===== config.mk =====
export PLATFORM = asap7
export DESIGN_NAME = pipe_skid_stage
export DESIGN_NICKNAME = d
export VERILOG_FILES = /design/src/rtl/pipe_skid_stage.sv
export SDC_FILE = /design/constraint.sdc
export NUM_CORES = 1
export LEC_CHECK = 0
export ABC_CLOCK_PERIOD_IN_PS = 530
export BUFFER_PORTS_ARGS = -buffer_cell BUFx2_ASAP7_75t_R
export CAP_MARGIN = 0
export CELL_PAD_IN_SITES_DETAIL_PLACEMENT = 0
export CELL_PAD_IN_SITES_GLOBAL_PLACEMENT = 1
export CORE_MARGIN = 2
export CORE_UTILIZATION = 48
export CORNER = BC
export DETAILED_ROUTE_END_ITERATION = 8
export PLACE_DENSITY = 0.95
export SLEW_MARGIN = 0
export SYNTH_ARGS = -nofsm -noshare
export SYNTH_HDL_FRONTEND = slang
export SYNTH_SLANG_ARGS = --single-unit

===== constraint.sdc =====
# times in ps, capacitances in fF
create_clock -name clk -period 530 [get_ports clk]
set_clock_uncertainty 10 [all_clocks]
set_input_delay 106 -clock clk [delete_from_list [all_inputs] [get_ports clk]]
set_output_delay 106 -clock clk [all_outputs]
set_load 1 [all_outputs]

===== src/rtl/pipe_skid_stage.sv =====
// Elastic pipeline register: valid/ready handshake with a 2-entry skid buffer,
// synchronous flush and a saturating back-pressure counter.
module pipe_skid_stage #(
    parameter int                DATA_W = 96,
    parameter logic [DATA_W-1:0] BUBBLE = '0,
    parameter int                CNT_W  = 32
) (
    input  logic              clk,
    input  logic              rst,
    input  logic              flush,
    input  logic              in_valid,
    output logic              in_ready,
    input  logic [DATA_W-1:0] in_data,
    output logic              out_valid,
    input  logic              out_ready,
    output logic [DATA_W-1:0] out_data,
    output logic [1:0]        occupancy,
    output logic [CNT_W-1:0]  stall_cnt
);

    function automatic logic [CNT_W-1:0] sat_inc(input logic [CNT_W-1:0] v);
        return (&v) ? v : v + 1'b1;
    endfunction

    logic [DATA_W-1:0] main_q, main_d;
    logic [DATA_W-1:0] skid_q, skid_d;
    logic              main_v_q, main_v_d;
    logic              skid_v_q, skid_v_d;
    logic              in_ready_q;
    logic [CNT_W-1:0]  stall_q, stall_d;

    logic in_fire, out_fire;

    assign in_fire  = in_valid & in_ready_q;
    assign out_fire = main_v_q & out_ready;

    always_comb begin
        main_d   = main_q;
        skid_d   = skid_q;
        main_v_d = main_v_q;
        skid_v_d = skid_v_q;
        stall_d  = (main_v_q & ~out_ready) ? sat_inc(stall_q) : stall_q;

        if (flush) begin
            main_v_d = 1'b0;
            skid_v_d = 1'b0;
        end else if (!main_v_q) begin
            if (in_fire) begin
                main_v_d = 1'b1;
                main_d   = in_data;
            end
        end else if (!skid_v_q) begin
            if (in_fire && out_fire) begin
                main_d = in_data;
            end else if (in_fire) begin
                skid_v_d = 1'b1;
                skid_d   = in_data;
            end else if (out_fire) begin
                main_v_d = 1'b0;
            end
        end else if (out_fire) begin
            // Full: in_ready is low, so only a drain can happen; skid moves up.
            main_d   = skid_q;
            skid_v_d = 1'b0;
        end
    end

    always_ff @(posedge clk or posedge rst) begin
        if (rst) begin
            main_v_q   <= 1'b0;
            skid_v_q   <= 1'b0;
            in_ready_q <= 1'b1;
            stall_q    <= '0;
        end else begin
            main_v_q   <= main_v_d;
            skid_v_q   <= skid_v_d;
            in_ready_q <= ~skid_v_d;
            stall_q    <= stall_d;
        end
    end

    // Payload storage carries no reset; validity is tracked by the bits above.
    always_ff @(posedge clk) begin
        main_q <= main_d;
        skid_q <= skid_d;
    end

    assign in_ready  = in_ready_q;
    assign out_valid = main_v_q;
    assign out_data  = main_v_q ? main_q : BUBBLE;
    assign occupancy = {1'b0, main_v_q} + {1'b0, skid_v_q};
    assign stall_cnt = stall_q;

endmodule


* Yosys cells after proc, flatten, opt, wreduce, memory -nomap -nowiden
Index checks and enable logic that the tools add are counted.
** Word-level totals
- Register bits :: 227
- Input bits :: 101
- Output and inout bits :: 132
- Logic and storage cells :: 42
** Cells by class
- Add/subtract/negate cells :: 2
- Equality and inequality tests :: 2
- Multiplexer cells :: 17
- Bitwise gates (word level) :: 9
- Reduce and logical (&&, ||, !) cells :: 6
** Operator list (count)
- two-way mux 96 bit :: 6
- adder 32 x 1 -> 32 bit, second input constant :: 1
- AND reduction 32 bit :: 1
- two-way mux 1 bit :: 11
- inverter 1 bit :: 6
- AND reduction 5 bit :: 1
- AND reduction 4 bit :: 1
- bitwise AND 1 bit :: 3
- inequality test 3 x 1 -> 1 bit, second input constant :: 1
- inequality test 3 x 2 -> 1 bit, second input constant :: 1
- adder 1 x 1 -> 2 bit :: 1
- AND reduction 2 bit :: 1
- nonzero test 2 bit :: 1
- logical AND 1 bit :: 1

* Depth between registers and ports, before layout
Gate-level depths: netlist of the first run.
- Word-level depth :: 7
- Mapped depth :: 8

* Worst setup path after synthesis of the first run
OpenSTA, ideal clock, no wires.
- Path kind :: input-to-reg
- Start point :: in out_ready
- End point :: reg stall_q[11], in the netlist stall_cnt[11]
- Library setup time :: 14.7 ps
- Arrival time :: 237.5 ps
- Data required time :: 505.3 ps
- Path slack :: 267.9 ps
- Stages :: 7
- Path buffers :: 2
- Cells stage by stage :: OR2x2 BUFx2 NOR3x1 OAI21x1 BUFx2 OR4x1 XNOR2x2
** Between the ends
- Cells in the longest elaborated chain, start to end :: 3
** RTL lines
- from (decl) :: line 15 : input logic out_ready,
- inverter 1 bit :: line 42 : stall_d = (main_v_q & ~out_ready) ? sat_inc(stall_q) : stall_q;
- bitwise AND 1 bit :: line 42
- AND reduction 2 bit (no source line)
- to (signal assigned) :: line 78 : stall_q <= stall_d;
- to (decl) :: line 30 : logic [CNT_W-1:0] stall_q, stall_d;
No other way between the ends.
A chain may end at the register's enable or synchronous reset.

* Final worst setup path of the first run
- Start point :: reg main_v_q, in the netlist out_valid
- End point :: out out_data[62]
** Between the ends
- Cells in the longest elaborated chain, start to end :: 1
** RTL lines
- from (decl) :: line 27 : logic main_v_q, main_v_d;
- from (signal assigned) :: line 75 : main_v_q <= main_v_d;
- two-way mux 96 bit :: line 90 : assign out_data = main_v_q ? main_q : BUBBLE;
- to (decl) :: line 16 : output logic [DATA_W-1:0] out_data,
No other way between the ends.

==> impl_metrics.json, run 1 <==
{
  "drv_cap": 0,
  "fin_crit_sh": 0.736,
  "r2r_setup_slack_ps": 161,
  "fmaxAchievable_mhz": 2560,
  "drtIter0Drc": 198,
  "postLayoutCellArea_sq_um": 169,
  "cts_max_level": 1,
  "worst_slew_pin_slew_ps": 366,
  "synth.distinct_cells": 27,
  "route.m4.wl_um": 383,
  "grt_pass1_wl_um": 4780,
  "vias": 9847,
  "area_growth_pct": 17.0,
  "finalSetupViolCount": 0,
  "slowest_delay_ps": 44,
  "numCtsBuffers": 26,
  "wl_m3_um": 1280,
  "min_from": "main_q[21]",
  "start_util": 0.492,
  "ys_seq_area_frac": 0.479,
  "path_cells": "BUFx6f, NOR2x1, BUFx2",
  "endpoint_kind": "output port",
  "clk_pin_slew_ps": 12,
  "holdWs_ps": 26.7,
  "clk_path_buf_depth": 3,
  "grt_max_degree": 121,
  "max-vdd-ir-drop_mv": 4.39,
  "m2Wirelength_um": 1160,
  "synth_cells": 1025,
  "fin_nets": 1353,
  "rsz0062_at_grt": "false",
  "p_per_area_nw_per_um2": 11600,
  "p_seq_frac": 0.521,
  "drc": 0,
  "path_class": "reg2out",
  "gr-usage-all-layers": 0.0786,
  "drt_wl_total_um": 3060,
  "grt_pass1_vias": 9078,
  "avgSynthCellArea_sq_um": 0.141,
  "leakagePower_uw": 0.0968,
  "violations": "slew limit",
  "layout_common_cells": "BUFx2 (238), NOR2x1 (201), DFFHQNx1 (192), AO21x1 (98), AOI21x1 (98)",
  "r2r_start": "skid_v_q",
  "start_kind": "register",
  "layout_commonest_cell": "BUFx2",
  "min_period_ps": 390,
  "slew_headroom": -0.145,
  "die_height_um": 21.4,
  "cts-hold-fix-buffers": 0,
  "switching_power_uw": 527,
  "detail-route-antenna-nets": 0,
  "fp-row-count": 63,
  "cts_sinks": 227,
  "synth_area_leader_cell": "DFFHQNx1",
  "whs_path_depth": 1,
  "gp_congestion": 0.547,
  "diodes": 0,
  "grt-ovfl-total": 0,
  "cp_max_fo": 101,
  "via_per_inst": 7.07,
  "slowest_stage": "DFFASRHQNx1",
  "ys_seq_elements": 227,
  "status": "complete, but fails checks",
  "worstSkewPairLatency_ps": 73,
  "synth_warnings": 1,
  "cts_resized": 0,
  "cp_data_required_time_ps": 414,
  "die_x_um": 21.4,
  "clkPwrFrac": 0.273,
  "hold_viol": 0,
  "drive_above_1_share": 0.331,
  "ioPinCount": 233,
  "min_path_type": "reg2reg",
  "cts_setup_buffers": 0,
  "holdPathEnd": "main_q[21]",
  "swShare": 0.270,
  "dp_hpwl_um": 2190,
  "clock-root-buffer": "BUFx4",
  "coreArea_sq_um": 294,
  "worstRegToRegCells": 4,
  "tritoncts": "done",
  "worst_ep_arrival_time_ps": 274,
  "portBuffers": 232,
  "tns_ps": 0,
  "maxSlewViolCount": 59,
  "place_area_sq_um": 163,
  "die_area_sq_um": 456,
  "netlist_area_sq_um": 145,
  "wl_per_cell_um": 2.20,
  "firstDrtPassIters": 4,
  "synth_top_cells_by_area": "DFFHQNx1 (39%), NOR2x1 (12%), DFFASRHQNx1 (9.2%)",
  "synth_top_cell_area_share": 0.387,
  "intPower_uw": 1430,
  "comb_power_share": 0.206,
  "r2r-end": "main_q[86]"
}
==> cell usage after synthesis (all sizes together) <==
master,number
OA21,3
OAI21,5
AND4,1
OR5,4
DFFASRHQN,35
AO21,98
AOI21,98
BUF,79
NAND2,97
NOR3,2
INV,39
OR2,7
AND5,1
AND2,3
NOR2,201
OR4,16
XOR2,1
TIEHI,1
OR3,17
OA211,96
DFFHQN,192
AO221,1
XNOR2,25
AND3,3
==> metal layers <==
layer | track usage | share of wire | up-vias
M4 | 0.0403 | 0.13 | 182
M6 | 0 | 0 | 0
M7 | 0 | 0 | -
M3 | 0.138 | 0.42 | 551
M1 | - | - | 3849
M5 | 0.0378 | 0.080 | 0
M2 | 0.174 | 0.38 | 5265
==> power groups by stage <==
stage / Sequential (uW) / Clock (uW) / Combinational, uW
2_1_floorplan: 1020 / 0 / 311
3_3_place_gp: 1040 / 0 / 398
3_5_place_dp: 1040 / 0 / 403
4_1_cts: 1020 / 540 / 405
5_1_grt: 1030 / 562 / 427
6_report: 1020 / 533 / 403
==> critical path, delay by kind of cell (launching register included) <==
kind,cells,cell delay (ps)
buffers and inverters,2,65
flip-flops,1,44
AND/OR/NAND/NOR,1,30
==> cell families after synthesis <==
family / after synthesis / share of synthesized area
compound gates: 301 / 0.223
xor+xnor: 26 / 0.0294
buf+inv: 118 / 0.0521
flops: 227 / 0.479
other cells: 1 / 0.000302
simple gates: 352 / 0.217
==> through the flow <==
step / utilization / total power (uW) / setup slack, ps / cells
3_3_place_gp: 0.554 / 1430 / 173 / 1350
5_1_grt: 0.576 / 2020 / 116 / 1393
3_5_place_dp: 0.554 / 1440 / 164 / 1350
2_1_floorplan: - / 1340 / 268 / 1059
6_report: 0.576 / 1960 / 140 / 1393
4_1_cts: 0.576 / 1960 / 163 / 1393
==> worst max-delay path by stage <==
stage               from            end  slack [ps]  cells past startpoint
2_1_floorplan  out_ready  stall_cnt[11]         268                      7
3_3_place_gp   out_valid     skid_q[12]         173                      6
3_5_place_dp   out_valid     skid_q[64]         164                      6
4_1_cts        out_valid   occupancy[0]         163                      3
5_1_grt        out_valid   out_data[62]         116                      3
6_report       out_valid   out_data[62]         140                      3
==> registers in the layout, summed over array words and instances (netlist names) <==
name       cells
main_q        96
skid_q        96
stall_cnt     32
in_ready       1
out_valid      1
skid_v_q       1
==> final cells by class <==
type | instances | area [sq um]
Clock buffer | 42 | 6.49
Clock inverter | 1 | 0.0437
Fill cell | 1506 | 125
Inverter | 39 | 1.71
Multi-Input combinational cell | 679 | 68.2
Sequential cell | 227 | 69.3
Tap cell | 126 | 3.67
Tie cell | 35 | 1.53
Timing Repair Buffer | 244 | 18.3
Note: power is estimated with default switching activity, not from simulation.
==> inputs of run 2 (changes only) <==
- ABC_AREA: unset -> 1
- ABC_CLOCK_PERIOD_IN_PS: 530 -> 394
- CORE_UTILIZATION: 48 -> 45
- PLACE_DENSITY: 0.95 -> 0.9
- clock period: 530 -> 394 ps (I/O delays scaled with it)
==> run 2 against run 1 <==
The flow now finishes without violations. Critical endpoint is now out_data[78]. Largest power group unchanged. Cell area increased by 13%. Area after synthesis rose by 15%. Total power increased by 39%. Highest routed layer unchanged. Wire length grew 12%. Sequential share of layout area down 4.7 points. Via count is 11% higher. Worst setup slack worse by 120 ps. Combinational power grew 49%.
==> impl_metrics.json, run 2 <==
{
  "tritoncts": "done",
  "drtIter0Drc": 179,
  "cts_sinks": 227,
  "portBuffers": 232,
  "leakagePower_uw": 0.105,
  "die_area_sq_um": 541,
  "cp_max_fo": 65,
  "drc": 0,
  "fin_nets": 1603,
  "synth_cells": 1265,
  "maxSlewViolCount": 0,
  "slowest_stage": "DFFASRHQNx1",
  "drive_above_1_share": 0.300,
  "fmaxAchievable_mhz": 2700,
  "area_growth_pct": 14.5,
  "max-vdd-ir-drop_mv": 3.64,
  "r2r-end": "main_q[5]",
  "cts_setup_buffers": 0,
  "hold_viol": 0,
  "drt_wl_total_um": 3420,
  "grt_pass1_wl_um": 5390,
  "layout_common_cells": "NOR2x1 (354), BUFx2 (242), DFFHQNx1 (192), NAND2x1 (165), AOI21x1 (109)",
  "drv_cap": 0,
  "layout_commonest_cell": "NOR2x1",
  "synth_ff_type": "DFFHQNx1",
  "grt-ovfl-total": 0,
  "min_from": "in_data[7]",
  "grt_pass1_vias": 10300,
  "slowest_delay_ps": 48,
  "synth_warnings": 1,
  "path_buf_inv": 3,
  "yosys-top-cells-count": "NOR2x1 (355), DFFHQNx1 (192), NAND2x1 (166)",
  "slew_headroom": 0.439,
  "min_path_type": "in2reg",
  "worstSkewPairLatency_ps": 75,
  "coreArea_sq_um": 362,
  "crit_family": "buffers and inverters",
  "finalSetupViolCount": 0,
  "grt_max_degree": 79,
  "endpoint_kind": "output port",
  "synthArstFlopShare": 0.154,
  "rsz0062_at_grt": "false",
  "synth_area_leader_cell": "DFFHQNx1",
  "gp_congestion": 0.566,
  "post-synth-top-count-cell": "NOR2x1",
  "pre_cts_slack_ps": 85.8,
  "avgSynthCellArea_sq_um": 0.132,
  "clk_pin_slew_ps": 13,
  "ys_seq_area_frac": 0.415,
  "die_height_um": 23.3,
  "path_cells": "BUFx6f, BUFx6f, NOR2x1, BUFx2",
  "tns_ps": 0,
  "wl_per_cell_um": 2.06,
  "min_period_ps": 370,
  "clock-root-buffer": "BUFx4",
  "ioPinCount": 233,
  "dp_hpwl_um": 2640,
  "clk_path_buf_depth": 3,
  "whs_path_depth": 3,
  "holdWs_ps": 6.03,
  "synth_top_cell_area_share": 0.335,
  "postLayoutCellArea_sq_um": 191,
  "firstDrtPassIters": 3,
  "die_x_um": 23.3,
  "via_per_inst": 6.56,
  "fp-row-count": 70,
  "timing.final.ws_setup_ps": 23.9,
  "place_area_sq_um": 184,
  "vias": 10900,
  "cp_common_cell": "BUFx6f",
  "synth.distinct_cells": 29,
  "gr-usage-all-layers": 0.0759,
  "numCtsBuffers": 27,
  "r2r_start": "skid_v_q",
  "path_class": "reg2out",
  "worst_slew_pin_slew_ps": 179,
  "p_per_area_nw_per_um2": 14200,
  "start_kind": "register",
  "cp_data_required_time_ps": 305,
  "r2r_setup_slack_ps": 106,
  "ys_seq_elements": 227,
  "netlist_area_sq_um": 167,
  "detail-route-antenna-nets": 0,
  "holdPathEnd": "skid_q[7]",
  "start_util": 0.461,
  "worst_ep_arrival_time_ps": 281,
  "cts_max_level": 1,
  "synth_top_cells_by_area": "DFFHQNx1 (34%), NOR2x1 (19%), NAND2x1 (8.7%)",
  "fin_crit_sh": 0.939,
  "worstRegToRegCells": 7,
  "status": "completed",
  "diodes": 0
}
[run 2: area by class of cell]
class / instances / area (sq um)
clock inverters: 2 / 0.160
inverters: 53 / 2.39
flip-flops and latches: 227 / 69.3
clock buffers: 45 / 6.44
repair buffers: 252 / 19.2
tie cells: 35 / 1.53
multi-input cells: 906 / 88.2
fillers: 1887 / 171
well taps: 140 / 4.08
[run 2: metrics by stage]
stage                     cells   util  power, uW
after floorplan            1299      -       1880
final                      1660  0.528       2720
after CTS                  1659  0.527       2740
after global placement     1612  0.509       2030
after global routing       1660  0.528       2810
after detailed placement   1612  0.509       2040
[run 2: cells by family (layout without fill, tap and decap cells)]
| logic type | count (synthesis) | count (layout) | share of synthesized area |
|---|---|---|---|
| flip-flops | 227 | 227 | 0.415 |
| AO/OA/AOI/OAI | 314 | 314 | 0.194 |
| buffers and inverters | 131 | 352 | 0.0581 |
| AND/OR/NAND/NOR | 572 | 572 | 0.314 |
| XOR/XNOR | 20 | 20 | 0.0194 |
| other | 1 | 35 | 0.000262 |
[run 2: worst min-delay path: stages]
cell and delay [ps]:
BUFx2 12, NOR2x1 7, AOI21x1 5
[run 2: how the worst max path moves through the flow]
| stage | startpoint | slack, ps | to | cells past startpoint |
|---|---|---|---|---|
| finish | out_valid | 24 | out_data[78] | 4 |
| global route | out_valid | 14 | out_data[76] | 4 |
| CTS | out_valid | 11 | out_data[77] | 4 |
| detailed placement | out_valid | 86 | stall_cnt[26] | 8 |
| global placement | out_valid | 92 | out_data[76] | 4 |
| floorplan | out_valid | 169 | out_data[71] | 4 |
[run 2: what timing repair did]
item / in CTS / in global routing
endpoints found under the hold margin: 0 / 1
setup endpoints to repair: 0 / 44
hold buffers: 0 / 1
resized for setup: 0 / 5
[run 2: report_power, final]
group          leakage, uW  internal, uW  switching (uW)
Combinational       0.0683           325             275
Clock              0.00545           402             313
Sequential          0.0313          1190             212
[run 2: routing by layer]
layer	global-route usage	share of wire	wire length, um	up-vias
M1	-	-	-	4446
M2	0.162	0.37	1270	5747
M3	0.145	0.45	1520	527
M4	0.0432	0.12	427	171
M5	0.0232	0.059	203	0
M6	0	0	0	0
M7	0	0	0	-
==> inputs of run 3 (changes only) <==
==> constraint.sdc (replaced) <==
# times in ps, capacitances in fF
create_clock -name clk -period 394 [get_ports clk]
set_clock_uncertainty 10 [all_clocks]
set_input_delay 59.1 -clock clk [delete_from_list [all_inputs] [get_ports clk]]
set_output_delay 59.1 -clock clk [all_outputs]
set_load 1 [all_outputs]
==> run 3 against run 2 <==
Sequential share of layout area shrank 2.4 points. Final cell count is 12% higher. Clock-buffer cell count fell by 3. Critical endpoint is now out_data[9]. Via count rose by 8.9%. Wire length increased by 5.3%.
==> impl_metrics.json, run 3 (synthesis results as in run 2) <==
{
  "maxSlewViolCount": 0,
  "drv_cap": 0,
  "worstRegToRegCells": 6,
  "rsz0062_at_grt": "false",
  "fin_nets": 1796,
  "die_area_sq_um": 541,
  "dp_hpwl_um": 2610,
  "route.m4.wl_um": 398,
  "top_layer": "M5",
  "postLayoutCellArea_sq_um": 205,
  "slowest_stage": "BUFx3",
  "portBuffers": 232,
  "worstSkewPairLatency_ps": 76,
  "leakagePower_uw": 0.113,
  "endpoint_kind": "output port",
  "path_class": "reg2out",
  "min_path_type": "in2reg",
  "gp_congestion": 0.567,
  "slew_headroom": 0.337,
  "status": "completed",
  "m2Wirelength_um": 1360,
  "hold_viol": 0,
  "clock-root-buffer": "BUFx4",
  "firstDrtPassIters": 4,
  "die_x_um": 23.3,
  "startpoint": "out_valid",
  "max-vdd-ir-drop_mv": 3.13,
  "area_growth_pct": 22.8,
  "drt_wl_total_um": 3600,
  "fin_crit_sh": 0.916,
  "layout_common_cells": "BUFx2 (436), NOR2x1 (355), DFFHQNx1 (192), NAND2x1 (165), AOI21x1 (109)",
  "start_util": 0.461,
  "die_height_um": 23.3,
  "start_kind": "register",
  "cts_sinks": 227,
  "tritoncts": "done",
  "n_fill_cell": 1833,
  "layout_commonest_cell": "BUFx2",
  "wl_m3_um": 1670,
  "seqCellArea_sq_um": 69.3,
  "ioPinCount": 233,
  "cts_max_level": 1,
  "r2r_setup_slack_ps": 94,
  "cp_data_required_time_ps": 325,
  "diodes": 0,
  "vias": 11900,
  "fmaxAchievable_mhz": 2770,
  "crit_end": "out_data[9]",
  "via_per_inst": 6.40,
  "numCtsBuffers": 27,
  "r2r-end": "main_q[38]",
  "clk_pin_slew_ps": 13,
  "min_period_ps": 361,
  "finalSetupViolCount": 0,
  "tns_ps": 0,
  "drive_above_1_share": 0.377,
  "detail-route-antenna-nets": 0,
  "drtIter0Drc": 201,
  "fp-row-count": 70,
  "drc": 0,
  "worst_ep_arrival_time_ps": 292,
  "grt-ovfl-total": 0,
  "path_cells": "BUFx6f, BUFx3, NOR2x1, BUFx2",
  "p_per_area_nw_per_um2": 13500,
  "grt_pass1_wl_um": 5680,
  "wl_per_cell_um": 1.95,
  "grt_pass1_vias": 11300,
  "slowest_delay_ps": 61,
  "clk_path_buf_depth": 3,
  "coreArea_sq_um": 362,
  "gr-usage-all-layers": 0.0792,
  "cts_setup_buffers": 0,
  "grt_max_degree": 117,
  "multi_input_area_sq_um": 88.1,
  "r2r_start": "out_valid",
  "place_area_sq_um": 184,
  "cp_max_fo": 57,
  "worst_slew_pin_slew_ps": 212
}
## run 3: final cells by class
type	count	share of cell area
timing repair buffer	445	0.162
clock buffer	42	0.0307
sequential	227	0.338
tap	140	0.0199
tie	35	0.00746
inverter	53	0.0117
clock inverter	4	0.00135
multi-input combinational	906	0.430
## run 3: how the worst min path moves through the flow
stage / startpoint / cells after the start / endpoint
floorplan: skid_q[0] / 1 / skid_q[0]
global placement: skid_q[46] / 1 / skid_q[46]
finish: flush / 4 / skid_v_q
detailed placement: skid_q[68] / 1 / skid_q[68]
global route: flush / 4 / skid_v_q
CTS: flush / 4 / skid_v_q
## run 3: worst max-delay path: cells and delay by family (launching register included)
family / cells / cell delay, ps
flip-flops: 1 / 48
buffers and inverters: 3 / 119
AND/OR/NAND/NOR: 1 / 23
## run 3: report_power, final
group          total (uW)  leakage [uW]  internal (uW)  switching [uW]
registers            1400        0.0313           1190             211
clock network         719       0.00549            403             316
logic                 645        0.0764            357             288
## run 3: per-layer routing
| metal | GRT usage | up-vias |
|---|---|---|
| M1 | - | 4832 |
| M2 | 0.172 | 6299 |
| M3 | 0.157 | 557 |
| M4 | 0.0378 | 169 |
| M5 | 0.0195 | 0 |
| M6 | 0 | 0 |
| M7 | 0 | - |
## run 3: timing repair
action / in CTS / in global routing
resized for setup: 0 / 0
hold endpoints to repair: 150 / 0
hold buffers: 195 / 0
## run 3: per-stage QoR
stage | worst slack (ps) | util | cells | total power [uW] | hold slack (ps)
3_3_place_gp | 103 | 0.509 | 1611 | 2030 | 27.2
2_1_floorplan | 181 | - | 1299 | 1880 | 26.5
6_report | 33.0 | 0.566 | 1852 | 2770 | 6.52
4_1_cts | 26.3 | 0.566 | 1852 | 2780 | 3.26
3_5_place_dp | 98.3 | 0.509 | 1611 | 2030 | 27.5
5_1_grt | 17.1 | 0.566 | 1852 | 2860 | 2.41
